<file path="src/rtl/regfile_sequencer.sv">
// Serializes a two-read/one-write register-file request onto a single shared RF port.
// Optional macro REGSEQ_ZERO_REG_EN: address 0 reads as zero and writes to it are dropped.
module regfile_sequencer #(
    parameter int DATA_W   = 32,
    parameter int ADDR_W   = 5,
    parameter int NUM_REGS = 16
) (
    input  logic              clk,
    input  logic              reset,
    input  logic              req_valid,
    output logic              req_ready,
    input  logic [ADDR_W-1:0] req_rs,
    input  logic [ADDR_W-1:0] req_rt,
    input  logic [ADDR_W-1:0] req_rd,
    input  logic              req_we,
    input  logic [DATA_W-1:0] req_wdata,
    output logic              rsp_valid,
    input  logic              rsp_ready,
    output logic [DATA_W-1:0] rsp_rs_data,
    output logic [DATA_W-1:0] rsp_rt_data,
    output logic              rsp_err,
    output logic              rf_we,
    output logic [ADDR_W-1:0] rf_addr,
    output logic [DATA_W-1:0] rf_din,
    input  logic [DATA_W-1:0] rf_dout
);

    localparam logic [2:0] IDLE  = 3'd0;
    localparam logic [2:0] RD_RS = 3'd1;
    localparam logic [2:0] RD_RT = 3'd2;
    localparam logic [2:0] WR    = 3'd3;
    localparam logic [2:0] RESP  = 3'd4;

    logic [2:0]        state_reg, state_next;
    logic [ADDR_W-1:0] rs_reg, rt_reg, rd_reg;
    logic              we_reg;
    logic [DATA_W-1:0] wdata_reg;
    logic [DATA_W-1:0] rs_data_reg, rt_data_reg;
    logic              err_reg;
    logic              accept;
    logic              wr_ok;

    function automatic logic in_range(input logic [ADDR_W-1:0] a);
        return 32'(a) < NUM_REGS;
    endfunction

    // Addresses whose read value is forced to zero instead of taken from rf_dout.
    function automatic logic read_as_zero(input logic [ADDR_W-1:0] a);
`ifdef REGSEQ_ZERO_REG_EN
        return !in_range(a) || (a == '0);
`else
        return !in_range(a);
`endif
    endfunction

`ifdef REGSEQ_ZERO_REG_EN
    assign wr_ok = we_reg && in_range(rd_reg) && (rd_reg != '0);
`else
    assign wr_ok = we_reg && in_range(rd_reg);
`endif

    assign req_ready   = (state_reg == IDLE) && !reset;
    assign accept      = req_valid && req_ready;
    assign rsp_valid   = (state_reg == RESP);
    assign rsp_rs_data = rs_data_reg;
    assign rsp_rt_data = rt_data_reg;
    assign rsp_err     = err_reg;

    always_comb begin
        state_next = state_reg;
        rf_addr    = '0;
        rf_din     = '0;
        rf_we      = 1'b0;
        case (state_reg)
            IDLE: begin
                if (accept) state_next = RD_RS;
            end
            RD_RS: begin
                rf_addr    = rs_reg;
                state_next = RD_RT;
            end
            RD_RT: begin
                rf_addr    = rt_reg;
                state_next = WR;
            end
            WR: begin
                // WR always takes one cycle so latency never depends on the request.
                if (wr_ok) begin
                    rf_addr = rd_reg;
                    rf_din  = wdata_reg;
                    rf_we   = !reset;
                end
                state_next = RESP;
            end
            RESP: begin
                if (rsp_ready) state_next = IDLE;
            end
            default: state_next = IDLE;
        endcase
    end

    always_ff @(posedge clk) begin
        if (reset) begin
            state_reg   <= IDLE;
            rs_reg      <= '0;
            rt_reg      <= '0;
            rd_reg      <= '0;
            we_reg      <= 1'b0;
            wdata_reg   <= '0;
            rs_data_reg <= '0;
            rt_data_reg <= '0;
            err_reg     <= 1'b0;
        end else begin
            state_reg <= state_next;
            case (state_reg)
                IDLE: begin
                    if (accept) begin
                        rs_reg      <= req_rs;
                        rt_reg      <= req_rt;
                        rd_reg      <= req_rd;
                        we_reg      <= req_we;
                        wdata_reg   <= req_wdata;
                        rs_data_reg <= '0;
                        rt_data_reg <= '0;
                        err_reg     <= 1'b0;
                    end
                end
                RD_RS: begin
                    rs_data_reg <= read_as_zero(rs_reg) ? '0 : rf_dout;
                    if (!in_range(rs_reg)) err_reg <= 1'b1;
                end
                RD_RT: begin
                    rt_data_reg <= read_as_zero(rt_reg) ? '0 : rf_dout;
                    if (!in_range(rt_reg)) err_reg <= 1'b1;
                end
                WR: begin
                    if (we_reg && !in_range(rd_reg)) err_reg <= 1'b1;
                end
                default: ;
            endcase
        end
    end

endmodule

</file>
<file path="config.mk">
export PLATFORM = asap7
export DESIGN_NAME = regfile_sequencer
export DESIGN_NICKNAME = d
export VERILOG_FILES = /design/src/rtl/regfile_sequencer.sv
export SDC_FILE = /design/constraint.sdc
export NUM_CORES = 1
export LEC_CHECK = 0
export ABC_AREA = 1
export BUFFER_PORTS_ARGS = -buffer_cell BUFx4_ASAP7_75t_R
export CORE_MARGIN = 1
export CORE_UTILIZATION = 30
export CORNER = WC
export DETAILED_ROUTE_END_ITERATION = 12
export GPL_ROUTABILITY_DRIVEN = 1
export SLEW_MARGIN = 20
export SYNTH_ARGS = -nofsm -noshare
export SYNTH_HDL_FRONTEND = slang
export SYNTH_SLANG_ARGS = --single-unit
</file>
<file path="constraint.sdc">
# times in ps, capacitances in fF
create_clock -name clk -period 480 [get_ports clk]
set_input_delay 0 -clock clk [delete_from_list [all_inputs] [get_ports clk]]
set_output_delay 0 -clock clk [all_outputs]
set_load 3 [all_outputs]
</file>
== Word level (Yosys, flattened, before mapping) ==
Index checks and enable logic that the tools add are counted.

* Register bits: 116
* Output and inout bits: 105

* Order comparisons: 3
* Equal/unequal tests: 9
* Multiplexer cells: 19
* Reductions and logical operators: 15

{| class="wikitable"
|+ Operator list
! kind !! number
|-
| $mux W32 || 5
|-
| $pmux W32 S2 || 2
|-
| $lt A5 B5 Y1 const B || 3
|-
| $pmux W3 S5 || 1
|-
| $pmux W5 S3 || 1
|-
| $ne A2 B2 Y1 const B || 4
|-
| $reduce_and A2 Y1 || 4
|-
| $eq A3 B2 Y1 const B || 2
|-
| $mux W1 || 6
|-
| $mux W3 || 2
|-
| $mux W5 || 1
|-
| $reduce_and A5 Y1 || 1
|-
| $logic_and A1 B1 Y1 || 4
|-
| $pmux W1 S4 || 1
|-
| $reduce_bool A2 Y1 || 2
|-
| $reduce_bool A4 Y1 || 1
|-
| $eq A3 B1 Y1 const B || 1
|-
| $eq A3 B3 Y1 const B || 1
|-
| $logic_not A3 Y1 || 1
|-
| $logic_not A1 Y1 || 2
|-
| $ne A2 B1 Y1 const B || 1
|}

== Depth between registers and ports, before layout ==
Gate-level depths: netlist of run 1.

* Depth in word-level cells: 5
* Depth in mapped cells: 7
* Depth with buffers taken out: 5

== Worst setup path after synthesis of run 1 ==
OpenSTA, ideal clock, no wires.

* Path type: flip-flop to flip-flop
* Start: reg state_reg[1]
* End: reg wdata_reg[15]
* Setup time: 29.8 ps
* Data arrival time: 327.9 ps
* Data required time: 450.2 ps
* Setup slack: 122.4 ps
* Stages on the path, launching flop included: 8
* Path buffers: 2
* Clock period less this slack: 357.6 ps
* Path through: DFFHQNx1 -> BUFx4f -> AND3x4 -> AND2x4 -> NAND2x2 -> BUFx3 -> OAI21x1 -> NOR2x2

* Word-level cells in the longest chain between the ends: 4

{| class="wikitable"
|+ Ends and longest elaborated chain
! what !! line !! RTL
|-
| start, declared || 34 || <nowiki>logic [2:0] state_reg, state_next;</nowiki>
|-
| start signal, assigned || 114 || <nowiki>state_reg <= state_next;</nowiki>
|-
| $logic_not A3 Y1 || 62 || <nowiki>assign req_ready = (state_reg == IDLE) && !reset;</nowiki>
|-
| $logic_and A1 B1 Y1 || 62 ||
|-
| named net req_ready || 11 || <nowiki>output logic req_ready,</nowiki>
|-
| $logic_and A1 B1 Y1 || 63 || <nowiki>assign accept = req_valid && req_ready;</nowiki>
|-
| $reduce_and A2 Y1 (no source line) || -- ||
|-
| end signal, assigned || 122 || <nowiki>wdata_reg <= req_wdata;</nowiki>
|-
| end, declared || 37 || <nowiki>logic [DATA_W-1:0] wdata_reg;</nowiki>
|}

The timed path passes the listed nets, and every way through them passes these cells.
A chain may end at the register's enable or synchronous reset.

== Worst setup path after layout of run 1 ==
* Start: reg state_reg[0]
* End: out rf_din[15]

* Word-level cells in the longest chain between the ends: 2

{| class="wikitable"
|+ Ends and longest elaborated chain
! what !! line !! RTL
|-
| $eq A3 B2 Y1 || 74 || <nowiki>case (state_reg)</nowiki>
|-
| $mux W32 || 74 ||
|-
| end, declared || 24 || <nowiki>output logic [DATA_W-1:0] rf_din,</nowiki>
|}

No other way between the ends.

==> reports/metrics.cfg, run 1 <==
[worst_setup_path]
ff2ff_path_depth = 9
r2r-start = state_reg[1]
r2r_slack_ps = 26
start_kind = flop
critPathMaxFanout = 26
worstSetupEndpoint = rf_din[15]
r2r_end = wdata_reg[29]
cp.arrival_ps = 471
worstPathRequired_ps = 480
cp-end-kind = output pin
worstSetupPathType = flop to output pin
crit_start = state_reg[0]

[routing]
first_iter_violations = 112
drt_first_pass_iters = 3
drc_errors = 0
vias = 7295
route.m3.wl_um = 983
route.detailed.vias_per_inst = 5.62
wirelength_um = 2120
wl_per_cell_um = 1.63
m2Wirelength_um = 850
wl_m4_um = 227
ant_nets = 0

[synthesis]
postSynth.asyncResetShare_pct = 0
synth_comb_area_leader = compound AO/OA/AOI/OAI gates
seq_area_frac_synth_pct = 41.0
synthSimpleGateAreaFrac_pct = 23.8
synthesis.nets = 732
netlist-cell-type-count = 25
ys_ff_latch = 116
avgSynthCellArea_um2 = 0.127
yosys.area_share.adder_pct = 0
synth_ff_type = DFFHQNx1
syn_inst = 648
synth_xor_area_share_pct = 0
yosysWarnings = 1
synth-compound-area-share_pct = 26.0
netlist_area_um2 = 82.5

[sta]
skew_ps = 8.50
timing.final.crit_period_ps = 471
setup_ws_ps = 9.06
fmax_mhz = 2120
rsz0062_at_grt = yes
setup_viol = 0
relSlewSlack_pct = 23.2
drv_slew = 0
period_share_pct = 98.1
tightest_slew_ps = 246
finalHoldViolCount = 0

[cells_and_area]
layout.nets = 1248
n_antenna_cell = 0
design_area_um2 = 135
fin_util_pct = 49.7
num-fill-cells = 1374
syn_to_final_growth_pct = 64.0
drive_gt1_share_pct = 53.6

[placement]
place_ws_ps = 86.3
placed_area_um2 = 103
place_hpwl_um = 1380
gp_congestion = 0.537
port_buffers = 188

[clock_tree]
cts_htree_levels = 4
clkSinkCount = 116
cts_tree = done
root_buffer = BUFx4
cts_inserted_buffers = 17
clockBufferDepth = 2
cts.clk_slew.worst_paths_ps = 23
clock_latency_ps = 122

[grt]
grt_pass1_wl_um = 3280
grtUsageTotal_pct = 7.38
grt_pass1_vias = 6714
grt_max_degree = 66
overflow = 0

[power_and_ir_drop]
powerDensity_mw_per_mm2 = 6000
p_leak_nw = 2000
total_power_mw = 0.812
vdd_drop_max_mv = 2.85

[min_path]
hold_path.class = primary input to flop

[floorplan]
start_util_pct = 30.3
die_y_um = 18.6
die_area_um2 = 345
coreArea_um2 = 272
die_w_um = 18.6
core.rowCount = 61
pin_count = 189

[flow_run]
timing.max_cap.violations = 0

[run_status]
status = finished clean

==> worst min path at each step <==
stage	slack [ps]	endpoint	cells after the start	start
global route	3	rsp_rs_data[26]	6	rf_dout[26]
floorplan	11	rd_reg[0]	2	req_rd[0]
CTS	-76	rsp_rs_data[28]	3	rf_dout[28]
finish	9	state_reg[0]	5	req_valid
detailed placement	52	rs_reg[3]	3	req_rs[3]
global placement	52	rs_reg[3]	3	req_rs[3]
==> stage by stage <==
step / std cells / TNS [ps] / hold slack (ps)
6_report: 1298 / 0 / 8.99
2_1_floorplan: 648 / 0 / 10.6
3_5_place_dp: 929 / 0 / 52.2
5_1_grt: 1298 / -87.1 / 2.95
4_1_cts: 1157 / 0 / -75.5
3_3_place_gp: 929 / 0 / 51.9
==> where the power goes <==
group / switching, mW / leakage (nW) / internal [mW]
logic: 0.111 / 1560 / 0.105
registers: 0.00932 / 305 / 0.259
clock network: 0.101 / 141 / 0.225
total: 0.222 / 2000 / 0.589
==> placed cells by master, fill, tap and decap left out, types with 4 or more instances in the layout <==
master    netlist  routed
BUFx2          25     338
BUFx4           4     168
DFFHQNx1      116     116
NAND2x1        90      90
OAI21x1        85      85
INVx1          82      80
AOI21x1        66      66
NOR2x1         62      62
AND2x2         37      37
AO21x1         34      34
BUFx4f          3      22
BUFx10          0      20
NOR2x2         10      10
BUFx6f          1       8
BUFx3          14       7
BUFx24          0       5
AOI22x1         4       4
==> critical path, cell delays in order (launching register included) <==
cell and delay (ps):
DFFHQNx1 86, BUFx3 45, OR5x1 84, BUFx10 56
NOR2x1 24, BUFx4 44
==> cells by family (layout without fill, tap and decap cells) <==
kind of cell           after synthesis  in the layout
AND/OR/NAND/NOR                    211            211
AO/OA/AOI/OAI                      191            191
buffers and inverters              130            658
flip-flops                         116            116
==> cell usage after synthesis, types with 2 or more instances <==
cell      number  area (µm²)
INVx1         82        3.59
AND3x1         3       0.262
AND2x2        37        3.24
BUFx4f         3       0.350
AOI21x1       66        7.70
AO21x1        34        2.97
NAND2x2        2       0.292
NOR2x1        62        5.42
BUFx3         14        1.22
NOR2x2        10        1.46
NAND2x1       90        7.87
AOI22x1        4       0.583
OAI21x1       85        9.91
NOR3x1         3       0.481
DFFHQNx1     116        33.8
BUFx4          4       0.408
BUFx2         25        1.82
==> routing by layer <==
layer  share of wire, %  GRT usage, %  vias to the layer above
M7                    0             0                        -
M6                    0             0                        0
M5                  2.7          2.05                        0
M4                   11          3.64                       78
M3                   46          14.0                      360
M2                   40          16.6                     3794
M1                    -             -                     3063
==> area by class of cell <==
| class | instances | area [µm²] | share of cell area [%] |
|---|---|---|---|
| Timing Repair Buffer | 544 | 46.4 | 34.3 |
| Sequential cell | 116 | 33.8 | 25.0 |
| Inverter | 83 | 3.70 | 2.74 |
| Clock buffer | 27 | 6.36 | 4.70 |
| Clock inverter | 4 | 0.394 | 0.291 |
| Multi-Input combinational cell | 402 | 41.1 | 30.3 |
| Tap cell | 122 | 3.56 | 2.63 |
==> repair_timing <==
action,in CTS,in global routing
hold buffers,194,141
setup endpoints to repair,37,37
endpoints found under the hold margin,115,65
setup buffers,3,0
resized for setup,6,26
(Power assumes the default switching activity.)
==> inputs of run 2 (changes only) <==
Clock period 480 ps to 410 ps, I/O delays scaled along.
==> reports/metrics.cfg, run 2 (synthesis results as in run 1) <==
[run_status]
status = finished, violations left
violations = setup timing

[clock_tree]
cts.clk_slew.worst_paths_ps = 22
cts_htree_levels = 4
cts_inserted_buffers = 17
root_buffer = BUFx4
clkSinkCount = 116
clockBufferDepth = 2
cts_tree = done
clock_latency_ps = 126

[floorplan]
die_w_um = 18.6
die_area_um2 = 345
pin_count = 189
core.rowCount = 61
start_util_pct = 30.3
coreArea_um2 = 272
die_y_um = 18.6

[worst_setup_path]
worstSetupPathType = flop to output pin
r2r-start = state_reg[0]
cp.arrival_ps = 448
crit_start = state_reg[2]
critPathMaxFanout = 8
critPathSlowestCell = DFFHQNx1
worstPathRequired_ps = 410
path_cells = INVx1 -> OR5x2 -> BUFx12f -> BUFx3 -> NOR2x1 -> BUFx6f
ff2ff_path_depth = 9
cp-end-kind = output pin
slowest_delay_ps = 86
start_kind = flop

[power_and_ir_drop]
vdd_drop_max_mv = 3.27
p_leak_nw = 2130
total_power_mw = 0.899
powerDensity_mw_per_mm2 = 6470

[flow_run]
timing.max_cap.violations = 0

[routing]
vias = 7323
drt_first_pass_iters = 4
wl_per_cell_um = 1.75
ant_nets = 0
wirelength_um = 2260
route.detailed.vias_per_inst = 5.67
first_iter_violations = 78
drc_errors = 0

[sta]
setup_ws_ps = -38.0
skew_ps = 13.3
fmax_mhz = 2230
tightest_slew_ps = 265
timing.final.crit_period_ps = 448
finalHoldViolCount = 0
setup_viol = 38
relSlewSlack_pct = 17.1
period_share_pct = 109
drv_slew = 0
rsz0062_at_grt = yes

[grt]
grt_pass1_wl_um = 3250
overflow = 0
grtUsageTotal_pct = 7.34
busiest_layer = M2
use_m4_pct = 4.29
grt_use_m2_pct = 16.4
grt_max_degree = 67
grt_pass1_vias = 6749
m3_usage_pct = 13.5

[min_path]
hold_path.class = primary input to flop
holdCritStartpoint = req_wdata[23]
hold_depth = 6

[cells_and_area]
drive_gt1_share_pct = 56.1
n_antenna_cell = 0
final_common_cell = BUFx2
layout.nets = 1240
fin_util_pct = 51.1
final_cell_mix = BUFx2, BUFx4, DFFHQNx1
syn_to_final_growth_pct = 68.4

[placement]
place_hpwl_um = 1350
port_buffers = 188
place_ws_ps = 40.3
gp_congestion = 0.520

[run 2: cell count changes in the layout (fill, tap and decap cells not counted), sizes merged]
cell / delta
BUF: -11
INV: +4
[run 2: power breakdown]
part           internal (mW)  switching, mW
Sequential             0.303         0.0129
Clock                  0.209          0.118
Combinational          0.122          0.132
Total                  0.634          0.263
[run 2: timing repair]
| action | CTS | global route |
|---|---|---|
| pin swaps | 2 | 10 |
| resized for setup | 124 | 30 |
| setup buffers | 6 | 1 |
| hold endpoints to repair | 115 | 78 |
| gates cloned | 4 | 4 |
| setup endpoints to repair | 38 | 124 |
| hold buffers | 196 | 121 |
[run 2: final timing paths]
check / end / slack (ps)
worst max register to register: wdata_reg[21] / 2
worst min-delay path: wdata_reg[23] / 3
worst min register to register: rsp_rs_data[12] / 92
worst max-delay path: rf_din[26] / -38
[run 2: per-stage QoR]
step | hold WS [ps] | instances | TNS (ps) | instance area (µm²)
5_1_grt | 0.0887 | 1291 | -2021 | 139
4_1_cts | -73.0 | 1171 | -1035 | 129
6_report | 3.48 | 1291 | -1260 | 139
3_3_place_gp | 51.3 | 933 | 0 | 104
3_5_place_dp | 52.1 | 933 | 0 | 104
2_1_floorplan | 10.6 | 648 | 0 | 82.5
[run 2: critical path: cells and delay by family (launching register included)]
kind | cells | cell delay (ps)
AND/OR/NAND/NOR | 2 | 104
buffers and inverters | 4 | 129
flip-flops | 1 | 86
[run 2: cell type report]
cell class / count / area [µm²]
timing repair buffer: 536 / 49.2
clock buffer: 24 / 5.04
tap: 122 / 3.56
inverter: 83 / 3.72
multi-input combinational: 402 / 42.9
clock inverter: 8 / 0.671
fill: 1343 / 133
sequential: 116 / 33.8
[run 2: layer usage]
metal | wire [µm] | vias to the layer above
M2 | 896 | 3833
M6 | 0 | 0
M4 | 253 | 75
M5 | 59 | 0
M7 | 0 | -
M3 | 1050 | 367
M1 | - | 3048
==> inputs of run 3 (changes only) <==
Settings changed: CELL_PAD_IN_SITES_DETAIL_PLACEMENT set to 1, CELL_PAD_IN_SITES_GLOBAL_PLACEMENT set to 2, PLACE_DENSITY_LB_ADDON set to 0.1.
==> reports/metrics.cfg, run 3 (synthesis results as in run 1) <==
[run_status]
status = finished, violations left
violations = setup timing

[sta]
timing.final.crit_period_ps = 448
setup_ws_ps = -38.1
tightest_slew_ps = 224
relSlewSlack_pct = 30.0
drv_slew = 0
fmax_mhz = 2230
whs_ps = 5.72
setup_viol = 37
finalHoldViolCount = 0
rsz0062_at_grt = yes
skew_ps = 7.42
period_share_pct = 109

[worst_setup_path]
critPathMaxFanout = 8
worstSetupPathType = flop to output pin
cp.arrival_ps = 448
ff2ff_path_depth = 9
start_kind = flop
cp-end-kind = output pin
worstPathRequired_ps = 410

[power_and_ir_drop]
vdd_drop_max_mv = 3.10
p_leak_nw = 2110
powerDensity_mw_per_mm2 = 6930

[cells_and_area]
multi_input_area_um2 = 42.3
final_cell_mix = BUFx2, BUFx4, DFFHQNx1
final_common_cell = BUFx2
drive_gt1_share_pct = 54.8
design_area_um2 = 138
n_antenna_cell = 0
num-fill-cells = 1916
layout.nets = 1231
syn_to_final_growth_pct = 67.4
ff_latch_area_um2 = 33.8

[floorplan]
pin_count = 189
die_w_um = 18.6
start_util_pct = 30.3
coreArea_um2 = 272
die_y_um = 18.6
die_area_um2 = 345
core.rowCount = 61

[routing]
drc_errors = 0
first_iter_violations = 93
vias = 7378
wirelength_um = 2500
route.m3.wl_um = 1270
drt_first_pass_iters = 4
m2Wirelength_um = 955
ant_nets = 0
wl_m4_um = 186
route.detailed.vias_per_inst = 5.76
wl_per_cell_um = 1.95

[placement]
place_hpwl_um = 1500
placed_area_um2 = 103
port_buffers = 188
gp_congestion = 0.526

[grt]
grt_max_degree = 66
overflow = 0
grt_pass1_wl_um = 3660
grt_pass1_vias = 7390
grtUsageTotal_pct = 8.33

[min_path]
hold_depth = 6
hold_path.class = primary input to flop

[flow_run]
timing.max_cap.violations = 0

[clock_tree]
root_buffer = BUFx4
clkSinkCount = 116
cts_inserted_buffers = 17
cts_htree_levels = 4
cts.clk_slew.worst_paths_ps = 21
clockBufferDepth = 2
cts_tree = done
clock_latency_ps = 121

## run 3: changes by cell type in the layout (fill, tap and decap cells not counted), moves of 2 or more
cell	before	now
NOR2x1	32	44
BUFx4	150	168
BUFx2	319	306
INVx3	5	0
BUFx24	2	4
BUFx6f	47	34
NOR2x2	40	28
INVx5	3	0
BUFx10	21	25
## run 3: final cells by class
class | instances | share of cell area [%]
Tap cell | 122 | 2.58
Timing Repair Buffer | 527 | 34.7
Multi-Input combinational cell | 402 | 30.7
Sequential cell | 116 | 24.5
Inverter | 83 | 2.69
Clock buffer | 30 | 4.88
## run 3: repair_timing
item	CTS	global route
endpoints found under the hold margin	114	79
setup buffers	13	2
pin swaps	7	8
cloned	7	3
hold buffers	198	97
gates resized for setup	95	32
endpoints found under the setup margin	38	94
## run 3: metal layers
| layer | up-vias | share of wire (%) | GRT usage [%] |
|---|---|---|---|
| M7 | - | 0 | 0 |
| M6 | 0 | 0 | 0 |
| M5 | 0 | 3.5 | 2.27 |
| M4 | 104 | 7.5 | 3.36 |
| M3 | 339 | 51 | 17.6 |
| M2 | 3908 | 38 | 17.3 |
| M1 | 3027 | - | - |
## run 3: critical path, stage by stage (launching register included)
cell	delay, ps
DFFHQNx1	79
INVx2	21
OR5x2	88
BUFx12f	38
BUFx6f	37
NOR2x1	16
BUFx4	41
## run 3: final timing paths
| kind | startpoint | endpoint | slack (ps) |
|---|---|---|---|
| worst max-delay path | rd_reg[4] | rf_din[1] | -38 |
| worst min-delay path | req_wdata[28] | wdata_reg[28] | 6 |
| worst max register to register | state_reg[2] | wdata_reg[23] | 1 |
| worst min register to register | rsp_rs_data[24] | rsp_rs_data[24] | 92 |
## run 3: through the flow
stage          power [mW]  setup WS, ps  setup TNS [ps]  utilization, %  std cells
6_report            0.957         -38.1           -1136            50.7       1280
5_1_grt             0.986         -58.0           -1959            50.7       1280
4_1_cts             0.941         -37.3           -1151            47.6       1180
3_5_place_dp        0.526          32.2               0            38.0        932
3_3_place_gp        0.524          39.3               0            38.0        932
2_1_floorplan       0.468          52.4               0               -        648
## run 3: report_power, final
part | internal, mW | switching, mW
Sequential | 0.303 | 0.0123
Clock | 0.271 | 0.110
Combinational | 0.123 | 0.135
Total | 0.697 | 0.257
